<file path="src/rtl/vga_timing_gen.sv">
// rtl/vga_timing_gen.sv - parametrised VGA/DVI raster timing generator with pixel-request lookahead
//
// Optional feature macro: VGA_TIMING_GEN_PATTERN_EN adds iPatternSel and an
// internal 8-bar colour pattern that can replace the source colour.
//
// Ports:
//   iClk         in   pixel clock
//   iRst         in   synchronous active-high reset
//   iPatternSel  in   (VGA_TIMING_GEN_PATTERN_EN only) select internal bar pattern
//   oReq         out  current counter position is visible; source must answer in LAT clocks
//   oReqX/oReqY  out  requested pixel coordinates (raw counter values)
//   iR/iG/iB     in   source colour, valid LAT clocks after the matching oReq
//   oR/oG/oB     out  output colour, 0 outside the active area
//   oHSync       out  horizontal sync at polarity H_POL
//   oVSync       out  vertical sync at polarity V_POL
//   oDE          out  data enable aligned with oR/oG/oB
//   oFrameStart  out  one-clock pulse with output pixel (0,0)

module vga_timing_gen #(
    parameter int   H_ACTIVE = 640,
    parameter int   H_FRONT  = 16,
    parameter int   H_SYNC   = 96,
    parameter int   H_BACK   = 48,
    parameter int   V_ACTIVE = 480,
    parameter int   V_FRONT  = 10,
    parameter int   V_SYNC   = 2,
    parameter int   V_BACK   = 33,
    parameter logic H_POL    = 1'b0,
    parameter logic V_POL    = 1'b0,
    parameter int   LAT      = 2,
    parameter int   CW       = 8,
    parameter int   XW       = 12
) (
    input  logic          iClk,
    input  logic          iRst,
`ifdef VGA_TIMING_GEN_PATTERN_EN
    input  logic          iPatternSel,
`endif
    output logic          oReq,
    output logic [XW-1:0] oReqX,
    output logic [XW-1:0] oReqY,
    input  logic [CW-1:0] iR,
    input  logic [CW-1:0] iG,
    input  logic [CW-1:0] iB,
    output logic [CW-1:0] oR,
    output logic [CW-1:0] oG,
    output logic [CW-1:0] oB,
    output logic          oHSync,
    output logic          oVSync,
    output logic          oDE,
    output logic          oFrameStart
);

    localparam int H_TOTAL = H_ACTIVE + H_FRONT + H_SYNC + H_BACK;
    localparam int V_TOTAL = V_ACTIVE + V_FRONT + V_SYNC + V_BACK;

    localparam logic [XW-1:0] H_LAST     = XW'(H_TOTAL - 1);
    localparam logic [XW-1:0] V_LAST     = XW'(V_TOTAL - 1);
    localparam logic [XW-1:0] H_ACT_END  = XW'(H_ACTIVE);
    localparam logic [XW-1:0] V_ACT_END  = XW'(V_ACTIVE);
    localparam logic [XW-1:0] HS_START   = XW'(H_ACTIVE + H_FRONT);
    localparam logic [XW-1:0] HS_END     = XW'(H_ACTIVE + H_FRONT + H_SYNC);
    localparam logic [XW-1:0] VS_START   = XW'(V_ACTIVE + V_FRONT);
    localparam logic [XW-1:0] VS_END     = XW'(V_ACTIVE + V_FRONT + V_SYNC);

    // Delay-line word: {frameStart, de, vsActive, hsActive} plus, with the
    // pattern option, {patternSel, barR, barG, barB}. Sync bits are carried as
    // "active" flags so a cleared line means inactive regardless of polarity.
`ifdef VGA_TIMING_GEN_PATTERN_EN
    localparam int PW = 4;
`else
    localparam int PW = 0;
`endif
    localparam int DW = 4 + PW;

    // ------------------------------------------------------------------
    // Stage 0: raster counters
    // ------------------------------------------------------------------
    logic [XW-1:0] hCnt;
    logic [XW-1:0] vCnt;

    always_ff @(posedge iClk) begin
        if (iRst) begin
            hCnt <= '0;
            vCnt <= '0;
        end else if (hCnt == H_LAST) begin
            hCnt <= '0;
            vCnt <= (vCnt == V_LAST) ? '0 : vCnt + 1'b1;
        end else begin
            hCnt <= hCnt + 1'b1;
        end
    end

    logic hActive;
    logic vActive;
    logic hs0;
    logic vs0;
    logic fs0;

    always_comb begin
        hActive = (hCnt < H_ACT_END);
        vActive = (vCnt < V_ACT_END);
        oReq    = !iRst && hActive && vActive;
        hs0     = (hCnt >= HS_START) && (hCnt < HS_END);
        // vCnt only moves on the hCnt wrap, so vs0 only changes at hCnt==0.
        vs0     = (vCnt >= VS_START) && (vCnt < VS_END);
        fs0     = oReq && (hCnt == '0) && (vCnt == '0);
    end

    assign oReqX = hCnt;
    assign oReqY = vCnt;

    logic [DW-1:0] stage0Word;

`ifdef VGA_TIMING_GEN_PATTERN_EN
    // ------------------------------------------------------------------
    // Stage 0: 8-bar pattern. barSub counts pixels within a bar; barIdx
    // selects the bar and restarts at the beginning of every line.
    // ------------------------------------------------------------------
    localparam int            BAR_LEN     = (H_ACTIVE / 8 > 0) ? H_ACTIVE / 8 : 1;
    localparam logic [XW-1:0] BAR_SUB_MAX = XW'(BAR_LEN - 1);

    logic [XW-1:0] barSub;
    logic [2:0]    barIdx;

    always_ff @(posedge iClk) begin
        if (iRst || hCnt == H_LAST) begin
            barSub <= '0;
            barIdx <= '0;
        end else if (hActive) begin
            if (barSub == BAR_SUB_MAX) begin
                barSub <= '0;
                barIdx <= barIdx + 3'd1;
            end else begin
                barSub <= barSub + 1'b1;
            end
        end
    end

    // Bars 0..7: white, yellow, cyan, green, magenta, red, blue, black.
    logic barR;
    logic barG;
    logic barB;

    always_comb begin
        barR       = !barIdx[1];
        barG       = !barIdx[2];
        barB       = !barIdx[0];
        stage0Word = {iPatternSel, barR, barG, barB, fs0, oReq, vs0, hs0};
    end
`else
    assign stage0Word = {fs0, oReq, vs0, hs0};
`endif

    // ------------------------------------------------------------------
    // LAT-deep delay line, cleared by reset so in-flight pixels are dropped.
    // ------------------------------------------------------------------
    logic [DW-1:0] stageD;

    generate
        if (LAT == 0) begin : gNoDelay
            assign stageD = stage0Word;
        end else begin : gDelay
            logic [DW-1:0] pipe [LAT];

            always_ff @(posedge iClk) begin
                if (iRst) begin
                    for (int i = 0; i < LAT; i++) begin
                        pipe[i] <= '0;
                    end
                end else begin
                    pipe[0] <= stage0Word;
                    for (int i = 1; i < LAT; i++) begin
                        pipe[i] <= pipe[i-1];
                    end
                end
            end

            assign stageD = pipe[LAT-1];
        end
    endgenerate

    logic hsD;
    logic vsD;
    logic deD;
    logic fsD;
    logic [CW-1:0] pixR;
    logic [CW-1:0] pixG;
    logic [CW-1:0] pixB;

    always_comb begin
        hsD  = stageD[0];
        vsD  = stageD[1];
        deD  = stageD[2];
        fsD  = stageD[3];
        pixR = iR;
        pixG = iG;
        pixB = iB;
`ifdef VGA_TIMING_GEN_PATTERN_EN
        if (stageD[7]) begin
            pixR = {CW{stageD[6]}};
            pixG = {CW{stageD[5]}};
            pixB = {CW{stageD[4]}};
        end
`endif
    end

    // ------------------------------------------------------------------
    // Output register: colour captured only while the delayed DE is set.
    // ------------------------------------------------------------------
    always_ff @(posedge iClk) begin
        if (iRst) begin
            oR          <= '0;
            oG          <= '0;
            oB          <= '0;
            oDE         <= 1'b0;
            oFrameStart <= 1'b0;
            oHSync      <= !H_POL;
            oVSync      <= !V_POL;
        end else begin
            oDE         <= deD;
            oFrameStart <= fsD;
            oHSync      <= hsD ? H_POL : !H_POL;
            oVSync      <= vsD ? V_POL : !V_POL;
            if (deD) begin
                oR <= pixR;
                oG <= pixG;
                oB <= pixB;
            end else begin
                oR <= '0;
                oG <= '0;
                oB <= '0;
            end
        end
    end

endmodule

</file>
<file path="config.mk">
export PLATFORM = asap7
export DESIGN_NAME = vga_timing_gen
export DESIGN_NICKNAME = d
export VERILOG_FILES = /design/src/rtl/vga_timing_gen.sv
export SDC_FILE = /design/constraint.sdc
export NUM_CORES = 1
export LEC_CHECK = 0
export BUFFER_PORTS_ARGS = -buffer_cell BUFx2_ASAP7_75t_R
export CORE_MARGIN = 1
export CORE_UTILIZATION = 45
export CORNER = BC
export CTS_BUF_LIST = BUFx2_ASAP7_75t_R
export DETAILED_ROUTE_END_ITERATION = 8
export PLACE_DENSITY_LB_ADDON = 0.2
export SETUP_SLACK_MARGIN = 50.0
export SYNTH_ARGS = -nofsm -noshare
export SYNTH_HDL_FRONTEND = slang
export SYNTH_SLANG_ARGS = --single-unit
</file>
<file path="constraint.sdc">
# times in ps, capacitances in fF
create_clock -name iClk -period 341 [get_ports iClk]
set_input_delay 68.2 -clock iClk [delete_from_list [all_inputs] [get_ports iClk]]
set_output_delay 68.2 -clock iClk [all_outputs]
set_load 10 [all_outputs]
</file>
# Word level (Yosys, flattened, before mapping)
# Memories as Yosys holds them, arrays and structs flattened.
# Index checks and enable logic that the tools add are counted.
dict set report word_totals {
  in_bits 26
  register_bits 52
  out_inout_bits 53
  ramBits 8
  n_memories 1
  elab_cells 42
}
# memory words width rd rd_clocked_by_memory_dff wr line_no
set memory_table {}
lappend memory_table {gDelay.pipe 2 4 2 0 2 164} ;# logic [DW-1:0] pipe [LAT];
dict set report classes {
  add_sub_neg 2
  n_bitwise 3
  muxes 8
  reduce_logical 11
  eq_ne 2
  magnitude_cmp 6
}
# operator n
set op_table {}
lappend op_table {{$add A12 B1 Y12 const B} 2}
lappend op_table {{$eq A12 B10 Y1 const B} 2}
lappend op_table {{$logic_not A12 Y1} 2}
lappend op_table {{$lt A12 B10 Y1 const B} 2}
lappend op_table {{$lt A12 B9 Y1 const B} 2}
lappend op_table {{$ge A12 B10 Y1 const B} 1}
lappend op_table {{$ge A12 B9 Y1 const B} 1}
lappend op_table {{$mux W12} 1}
lappend op_table {{$mux W4} 2}
lappend op_table {{$logic_and A1 B1 Y1} 6}
lappend op_table {{$mux W1} 5}
lappend op_table {{$reduce_or A2 Y1} 2}
lappend op_table {{$or A1 B1 Y1} 2}
lappend op_table {{$logic_not A1 Y1} 1}
lappend op_table {{$not A1 Y1} 1}

# Depth between registers and ports, before layout
# Gate-level depths: netlist of run 1.
dict set report logic_depth {
  ltp_word 6
  depth_mapped 6
  ltp_nobuf 4
}

# Worst setup path after synthesis of run 1
# No wires, ideal clock.
dict set report synth_path {
  kind {input port to output port}
  start {input port iRst}
  end {output port oReq}
  required_ps 272.8
  setup_slack_ps 136.3
  path_stages 3
  t_arrival_ps 136.5
  cell_sequence {INVx1 > AND5x1 > OA21x2}
}
dict set report synth_via {
  elab_chain_cells 3
}
# item line_no
set synth_lines {}
lappend synth_lines {{from (decl)} 35} ;# input logic iRst,
lappend synth_lines {{$logic_not A1 Y1} 103} ;# oReq = !iRst && hActive && vActive;
lappend synth_lines {{$logic_and A1 B1 Y1 (2 in series)} 103}
lappend synth_lines {{to (decl)} 39} ;# output logic oReq,
# Every way passes these cells.

# Worst setup path in the final report of run 1
dict set report layout_path {
  start {register vCnt[9] (netlist: oReqY[9])}
  end {output port oReq}
}
dict set report layout_via {
  elab_chain_cells 2
}
# item line_no
set layout_lines {}
lappend layout_lines {{from (decl)} 80} ;# logic [XW-1:0] vCnt;
lappend layout_lines {{from (signal assigned)} 88} ;# vCnt <= (vCnt == V_LAST) ? '0 : vCnt + 1'b1;
lappend layout_lines {{$lt A12 B9 Y1} 102} ;# vActive = (vCnt < V_ACT_END);
lappend layout_lines {{$logic_and A1 B1 Y1} 103}
# Every way passes these cells.

==> results.yml, run 1 <==
clock_network:
  postCtsResizedCells: 0
  clock_latency_ps: 44
  post-cts-setup-buffers: 0
  path_clk_slew_ps: 24
  numCtsBuffers: 9
  cts_tree: "done"
  cts_hold_buf: 0
  cts_sinks: 60
  ctsHtreeMaxLevel: 3
  root_buffer: "BUFx2"
  clk_path_buf_depth: 2
placement:
  port_buffers: 78
  dp_hpwl_microns: 451
  routabilityCongestion: 0.501
drt:
  routed_via_density: 5.76
  drc: 0
  m3_length_microns: 246
  wl_per_cell_microns: 1.47
  drt_wl_total_microns: 596
  antenna_left: 0
  routed-via-count: 2340
  drt_iter0_drc: 62
  first_pass_iters: 3
  m4_wirelength_microns: 71
  wl_m2_microns: 238
grt:
  grt_overflow: 0
  grt_pass1_vias: 2276
  grt_max_degree: 26
  grt_usage: 0.0661
  grt_first_pass_wirelength_microns: 969
logic_synthesis:
  syn_area_per_cell_sq_um: 0.132
  yosys.area.top_type: "DFFHQNx1"
  syn_nets: 287
  synth_seq_cells: 60
  synth_top_cells_by_area: "DFFHQNx1 51%, INVx1 7.0%, AND2x2 6.8%"
  synth_cells: 261
  netlist_area_sq_um: 34.5
  synth_warnings: 1
  ys_seq_area_frac: 0.507
  synth_top_area_frac: 0.507
  yosysUniqueCellTypes: 26
setup_path:
  crit_type: "flop to primary output"
  critPathArrivalTime_ps: 206
  critPathMaxStageDelay_ps: 54
  cp-end-kind: "primary output"
  required_ps: 273
  cp-start-kind: "flop"
  crit_path_max_fanout: 6
  crit_chain: "AND3x1, AND5x1, OA21x2, BUFx2"
  crit_slowest_cell: "DFFHQNx1"
die:
  pin_count: 79
  coreArea_sq_um: 75.1
  die-height_microns: 10.8
  start_util: 0.459
  dieArea_sq_um: 116
  fp.dieW_microns: 10.8
  fp-row-count: 32
timing:
  setup_viol_count_final: 0
  maxSlewHeadroom: 0.667
  skew_ps: 3.52
  min_period_over_period: 0.805
  rsz0062_at_grt: "false"
  fmax_mhz: 3640
  final.min_clock_period_ps: 274
  slew_viol_final: 0
  setup_tns_ps: 0
  final_hold_viol_count: 0
  worst_hold_slack_ps: 29.8
  tightest_slew_ps: 107
power:
  fin_total_pwr_w: 0.000460
  power_leakage_nw: 25.4
  power_density_nw_per_um2: 10900
  vdd_drop_max_mv: 2.06
job:
  maxCapViolations: 0
finish:
  drive_gt1_frac: 0.421
  areaGrowthSynthToFinish_pct: 22.1
  fin_util: 0.561
  n_antenna_cell: 0
  final_net_count: 364
status:
  status: "finished, final reports clean"
worst_hold_path:
  hp-class: "flop to flop"
==> per-layer routing <==
layer | global-route usage | share of wire
M2 | 0.143 | 0.40
M3 | 0.115 | 0.41
M4 | 0.0319 | 0.12
M5 | 0.0388 | 0.065
M6 | 0 | 0
M7 | 0 | 0
==> area by class of cell <==
class                   instances  area, sq um
repair buffers                 79         5.77
fillers                       430         33.0
inverters                      55         2.41
well taps                      64         1.87
clock inverters                 6        0.408
multi-input cells             133         13.5
clock buffers                   9        0.656
flip-flops and latches         60         17.5
==> path summary, 6_finish.rpt <==
kind	startpoint	end	slack [ps]	cells past startpoint
worst min-delay path	gDelay.pipe[0][2]	gDelay.pipe[0][6]	30	1
worst max register to register	oReqX[0]	oReqY[11]	117	4
worst min register to register	gDelay.pipe[0][2]	gDelay.pipe[0][6]	30	1
worst max-delay path	oReqY[9]	oReq	67	4
==> Yosys cell counts, drive strengths merged <==
| master | instances |
|---|---|
| AND2 | 27 |
| OR2 | 9 |
| OA21 | 5 |
| OR4 | 7 |
| OA31 | 1 |
| AO22 | 1 |
| OAI21 | 9 |
| NAND2 | 12 |
| AND4 | 4 |
| NAND3 | 1 |
| NOR2 | 8 |
| XOR2 | 1 |
| NOR3 | 6 |
| AO21 | 2 |
| AND3 | 15 |
| BUF | 13 |
| XNOR2 | 2 |
| INV | 55 |
| DFFHQN | 60 |
| OR3 | 8 |
| OA211 | 2 |
| AND5 | 3 |
| OR5 | 10 |
==> where the power goes <==
part	leakage, nW	switching, W	internal, W
logic	15.0	0.0000267	0.0000176
registers	9.75	0.00000329	0.000270
clock network	0.652	0.000101	0.0000425
total	25.4	0.000131	0.000330
==> critical path: cells and delay by family (launching register included) <==
kind	cells	cell delay, ps
DFF	1	54
and+or+nand+nor	2	61
AOI/OAI and AO/OA	1	19
buffers and inverters	1	26
==> registers in the layout (all words and copies together), names as in the netlist <==
signal / cells
gDelay.pipe: 8
oB: 8
oDE: 1
oFrameStart: 1
oG: 8
oHSync: 1
oR: 8
oReqX: 12
oReqY: 12
oVSync: 1
==> cells in the final DEF (no fill, tap or decap), drive strengths merged, types with 3 or more instances in the layout <==
| cell | count |
|---|---|
| AND4 | 4 |
| NOR2 | 8 |
| OR5 | 10 |
| OR3 | 8 |
| AND3 | 15 |
| OR4 | 7 |
| NOR3 | 6 |
| OA21 | 5 |
| OR2 | 9 |
| AND5 | 3 |
| AND2 | 27 |
| DFFHQN | 60 |
| OAI21 | 9 |
| BUF | 88 |
| NAND2 | 12 |
| INV | 61 |
==> through the flow <==
step / setup slack [ps] / instances / instance area [sq um]
after floorplan: 136 / 261 / 34.5
after detailed placement: 80.3 / 391 / 41.1
after CTS: 66.8 / 406 / 42.1
after global routing: 60.1 / 406 / 42.1
after global placement: 82.5 / 391 / 41.1
final: 66.6 / 406 / 42.1
==> cell families (layout without fill, tap and decap cells) <==
kind of cell,Yosys count,count (layout),share of synthesized area
compound gates,20,20,0.0676
flops,60,60,0.507
buf+inv,68,149,0.101
xor+xnor,3,3,0.0139
simple gates,110,110,0.310
No activity file was read; power rests on OpenSTA's default activity.
==> run 2: changes to the inputs <==
clock period = 260 ps   (was 341 ps; I/O delays follow)
==> run 2 against run 1 <==
Effect of this change:
- critical path depth stayed put
- sequential power is 31% higher
- design area is 2.6% higher
- sequential share of layout area is 0.73 points lower
- clock power is 35% higher
- total power is 33% higher
- sequential cell count stayed put
==> results.yml, run 2 (synthesized netlist as in run 1, its figures left out) <==
timing:
  setup_viol_count_final: 0
  min_period_over_period: 0.904
  rsz0062_at_grt: "true"
  setup_tns_ps: 0
  slew_viol_final: 0
  tightest_slew_ps: 54.9
  skew_ps: 3.80
  worst_hold_slack_ps: 17.2
  fmax_mhz: 4260
  final_hold_viol_count: 0
  maxSlewHeadroom: 0.829
  final.min_clock_period_ps: 235
drt:
  first_pass_iters: 4
  routed_via_density: 5.77
  antenna_left: 0
  drc: 0
  drt_iter0_drc: 86
  routed-via-count: 2400
  wl_per_cell_microns: 1.55
  drt_wl_total_microns: 643
setup_path:
  cp_num_cells: 4
  crit_slowest_cell: "DFFHQNx1"
  worst_path_dominant_cell_family: "simple AND/OR/NAND/NOR gates"
  r2r-start: "oReqX[0]"
  crit_chain: "AND3x1, AND5x1, OA21x2, BUFx6f"
  r2r_setup_slack_ps: 54
  crit_type: "flop to primary output"
  critPathMaxStageDelay_ps: 45
  path_buf_inv: 1
  crit_path_max_fanout: 3
  cp-end-kind: "primary output"
  cp-start-kind: "flop"
  reg2reg_to: "oReqY[7]"
  required_ps: 208
  critPathArrivalTime_ps: 183
  r2r_cells: 4
grt:
  grt_first_pass_wirelength_microns: 1020
  grt_pass1_vias: 2352
  grt_usage: 0.0708
  grt_overflow: 0
  grt_max_degree: 26
finish:
  drive_gt1_frac: 0.463
  final_net_count: 373
  fillers: 434
  layout_common_cells: "87 x BUFx2, 55 x INVx1, 51 x DFFHQNx1"
  stdcell_count: 416
  final_common_cell: "BUFx2"
  areaGrowthSynthToFinish_pct: 25.2
  n_antenna_cell: 0
  multi_input_area_sq_um: 13.6
  seq_area_sq_um: 17.6
clock_network:
  cts_sinks: 60
  cts_tree: "done"
  clock_latency_ps: 45
  root_buffer: "BUFx2"
  numCtsBuffers: 9
  clk_path_buf_depth: 2
  ctsHtreeMaxLevel: 3
  path_clk_slew_ps: 24
  cts_hold_buf: 0
power:
  vdd_drop_max_mv: 2.98
  power_density_nw_per_um2: 14100
  power_leakage_nw: 27.1
  fin_total_pwr_w: 0.000610
die:
  coreArea_sq_um: 75.1
  fp-row-count: 32
  fp.dieW_microns: 10.8
  pin_count: 79
  die-height_microns: 10.8
  dieArea_sq_um: 116
  start_util: 0.459
placement:
  routabilityCongestion: 0.502
  dp_cells: 393
  dp_hpwl_microns: 454
  port_buffers: 78
status:
  status: "finished, final reports clean"
worst_hold_path:
  hold_end: "oR[7]"
  hp-class: "input pin to flop"
  min-delay-start: "iR[7]"
  whs_path_depth: 2
job:
  maxCapViolations: 0
[run 2: changes by cell type in the layout (fill, tap and decap cells not counted)]
cell and change:
INVx4 -1, OR4x2 +1, BUFx3 +8, DFFHQNx2 +9
DFFHQNx1 -9, BUFx6f +1, INVx3 +1
[run 2: timing repair]
| action | CTS | global route |
|---|---|---|
| setup buffers | 3 | 3 |
| pin swaps | 3 | 4 |
| gates resized for setup | 7 | 6 |
| cloned | 1 | 0 |
| setup endpoints to repair | 9 | 7 |
[run 2: worst max-delay path by stage]
stage | start | to | slack [ps]
final | oReqY[11] | oReq | 25
after floorplan | oReqX[0] | oReqY[8] | 62
after detailed placement | oReqX[0] | oReqY[7] | 41
after CTS | oReqY[11] | oReq | 22
after global placement | oReqX[0] | oReqY[8] | 44
after global routing | oReqY[11] | oReq | 19
[run 2: area by class of cell]
cell class,count,share of cell area
clock inverter,6,0.00911
multi-input combinational,134,0.316
tap,64,0.0432
clock buffer,10,0.0169
timing repair buffer,87,0.152
inverter,55,0.0557
sequential,60,0.408
[run 2: power breakdown]
part           internal (W)  leakage [nW]  switching, W
logic             0.0000240          16.3     0.0000354
registers          0.000354          10.1    0.00000435
clock network     0.0000601         0.680      0.000133
[run 2: worst register-to-register path, stage delays in order, from the launching register on]
cell and delay (ps):
DFFHQNx2 55, OR5x1 45, OR4x2 49, OR5x1 41, OAI21x1 7
[run 2: per-stage QoR]
stage	area [sq um]	worst slack [ps]	util
after floorplan	34.5	62.1	-
after CTS	42.9	22.4	0.570
final	43.2	25.1	0.575
after detailed placement	41.2	40.7	0.549
after global routing	43.2	18.5	0.575
after global placement	41.2	44.0	0.549
[run 2: per-layer routing]
metal | wire (microns) | global-route usage
M2 | 244 | 0.148
M3 | 285 | 0.129
M4 | 76 | 0.0352
M5 | 37 | 0.0388
M6 | 0 | 0
M7 | 0 | 0
==> run 3: changes to the inputs <==
CELL_PAD_IN_SITES_DETAIL_PLACEMENT = 0   (was not set)
CELL_PAD_IN_SITES_GLOBAL_PLACEMENT = 1   (was not set)
CORE_ASPECT_RATIO = 0.9   (was not set)
CORE_UTILIZATION = 42   (was 45)
==> run 3 against run 2 <==
Effect of this change:
- hold slack worse by 1.9 ps
- core utilization down 3.0 points
- cell count down 0.24%
==> results.yml, run 3 (synthesized netlist as in run 1, its figures left out) <==
status:
  status: "finished, final reports clean"
placement:
  dp_cells: 390
  port_buffers: 78
  dp_hpwl_microns: 464
  routabilityCongestion: 0.543
  pre_cts_ws_ps: 40.7
finish:
  n_antenna_cell: 0
  final_common_cell: "BUFx2"
  layout_common_cells: "86 x BUFx2, 55 x INVx1, 53 x DFFHQNx1"
  stdcell_count: 415
  drive_gt1_frac: 0.456
  areaGrowthSynthToFinish_pct: 25.6
  final_net_count: 374
  fin_util: 0.545
worst_hold_path:
  hold_end: "oR[5]"
  whs_path_depth: 2
  min-delay-start: "iR[5]"
  hp-class: "input pin to flop"
setup_path:
  cp-start-kind: "flop"
  cp-end-kind: "primary output"
  critPathMaxStageDelay_ps: 46
  r2r-start: "oReqX[0]"
  r2r_setup_slack_ps: 52
  critPathArrivalTime_ps: 185
  reg2reg_to: "oReqY[7]"
  crit_type: "flop to primary output"
  required_ps: 208
  crit_chain: "AND3x1, AND5x1, OA21x2, BUFx6f"
  crit_path_max_fanout: 3
  r2r_cells: 4
  crit_slowest_cell: "DFFHQNx1"
timing:
  final_hold_viol_count: 0
  min_period_over_period: 0.911
  rsz0062_at_grt: "true"
  tightest_slew_ps: 112
  setup_viol_count_final: 0
  slew_viol_final: 0
  final.min_clock_period_ps: 237
  maxSlewHeadroom: 0.648
  setup_tns_ps: 0
  skew_ps: 3.94
  setup_ws_ps: 23.1
  fmax_mhz: 4220
grt:
  grt_usage: 0.0647
  use_m3: 0.118
  use_m4: 0.0262
  grt_overflow: 0
  m2_usage: 0.137
  grt_first_pass_wirelength_microns: 1010
  top_usage_layer: "M2"
  grt_pass1_vias: 2261
  grt_max_degree: 26
job:
  maxCapViolations: 0
clock_network:
  cts_hold_buf: 0
  root_buffer: "BUFx2"
  path_clk_slew_ps: 28
  clk_path_buf_depth: 2
  cts_sinks: 60
  cts_tree: "done"
  clock_latency_ps: 46
  numCtsBuffers: 9
  ctsHtreeMaxLevel: 3
drt:
  drc: 0
  routed_via_density: 5.84
  first_pass_iters: 3
  wl_per_cell_microns: 1.54
  antenna_left: 0
  wl_m2_microns: 259
  m4_wirelength_microns: 51
  drt_iter0_drc: 94
  m3_length_microns: 285
  drt_wl_total_microns: 639
  routed-via-count: 2422
die:
  fp-row-count: 31
  pin_count: 79
  fp.dieW_microns: 11.6
  coreArea_sq_um: 79.5
  die-height_microns: 10.6
  start_util: 0.434
  dieArea_sq_um: 122
power:
  power_density_nw_per_um2: 14600
  vdd_drop_max_mv: 3.98
  power_leakage_nw: 27.3
  fin_total_pwr_w: 0.000632
==> run 3: power breakdown <==
| part | total [W] | leakage [nW] | switching (W) | internal, W |
|---|---|---|---|---|
| logic | 0.0000601 | 16.4 | 0.0000356 | 0.0000245 |
| registers | 0.000358 | 10.1 | 0.00000424 | 0.000354 |
| clock network | 0.000214 | 0.864 | 0.000149 | 0.0000648 |
| total | 0.000632 | 27.3 | 0.000189 | 0.000443 |
==> run 3: critical path, delay by kind of cell, from the launching register on <==
kind	cells	cell delay (ps)
compound gates	1	20
buf+inv	1	17
flops	1	46
simple gates	2	55
==> run 3: per-stage QoR <==
stage               hold slack (ps)  cell area, sq um
detailed placement             33.1              41.1
global placement               32.9              41.1
CTS                            14.6              43.0
finish                         15.3              43.3
global route                   12.5              43.3
floorplan                      32.8              34.5
==> run 3: per-layer routing <==
layer	share of wire	vias to the layer above
M7	0	-
M6	0	0
M5	0.067	0
M4	0.080	59
M3	0.45	131
M2	0.41	1222
M1	-	1010
==> run 3: area by class of cell <==
| type | count | area (sq um) |
|---|---|---|
| Clock inverter | 7 | 0.627 |
| Sequential cell | 60 | 17.6 |
| Tap cell | 62 | 1.81 |
| Fill cell | 462 | 36.2 |
| Multi-Input combinational cell | 134 | 13.6 |
| Clock buffer | 9 | 0.656 |
| Timing Repair Buffer | 88 | 6.63 |
| Inverter | 55 | 2.41 |
==> run 3: worst max path at each step <==
stage	start	endpoint	slack [ps]	cells after the start
floorplan	oReqX[0]	oReqY[8]	62	5
global placement	oReqX[0]	oReqY[8]	43	4
detailed placement	oReqX[0]	oReqY[8]	41	4
CTS	oReqY[11]	oReq	21	4
global route	oReqY[11]	oReq	16	4
finish	oReqY[11]	oReq	23	4
==> run 3: timing repair <==
action                     CTS  global route
gates resized for setup      7             3
setup endpoints to repair    6             5
setup buffers                4             4
hold endpoints to repair     0             0
gates cloned                 1             0
pin swaps                    3             4
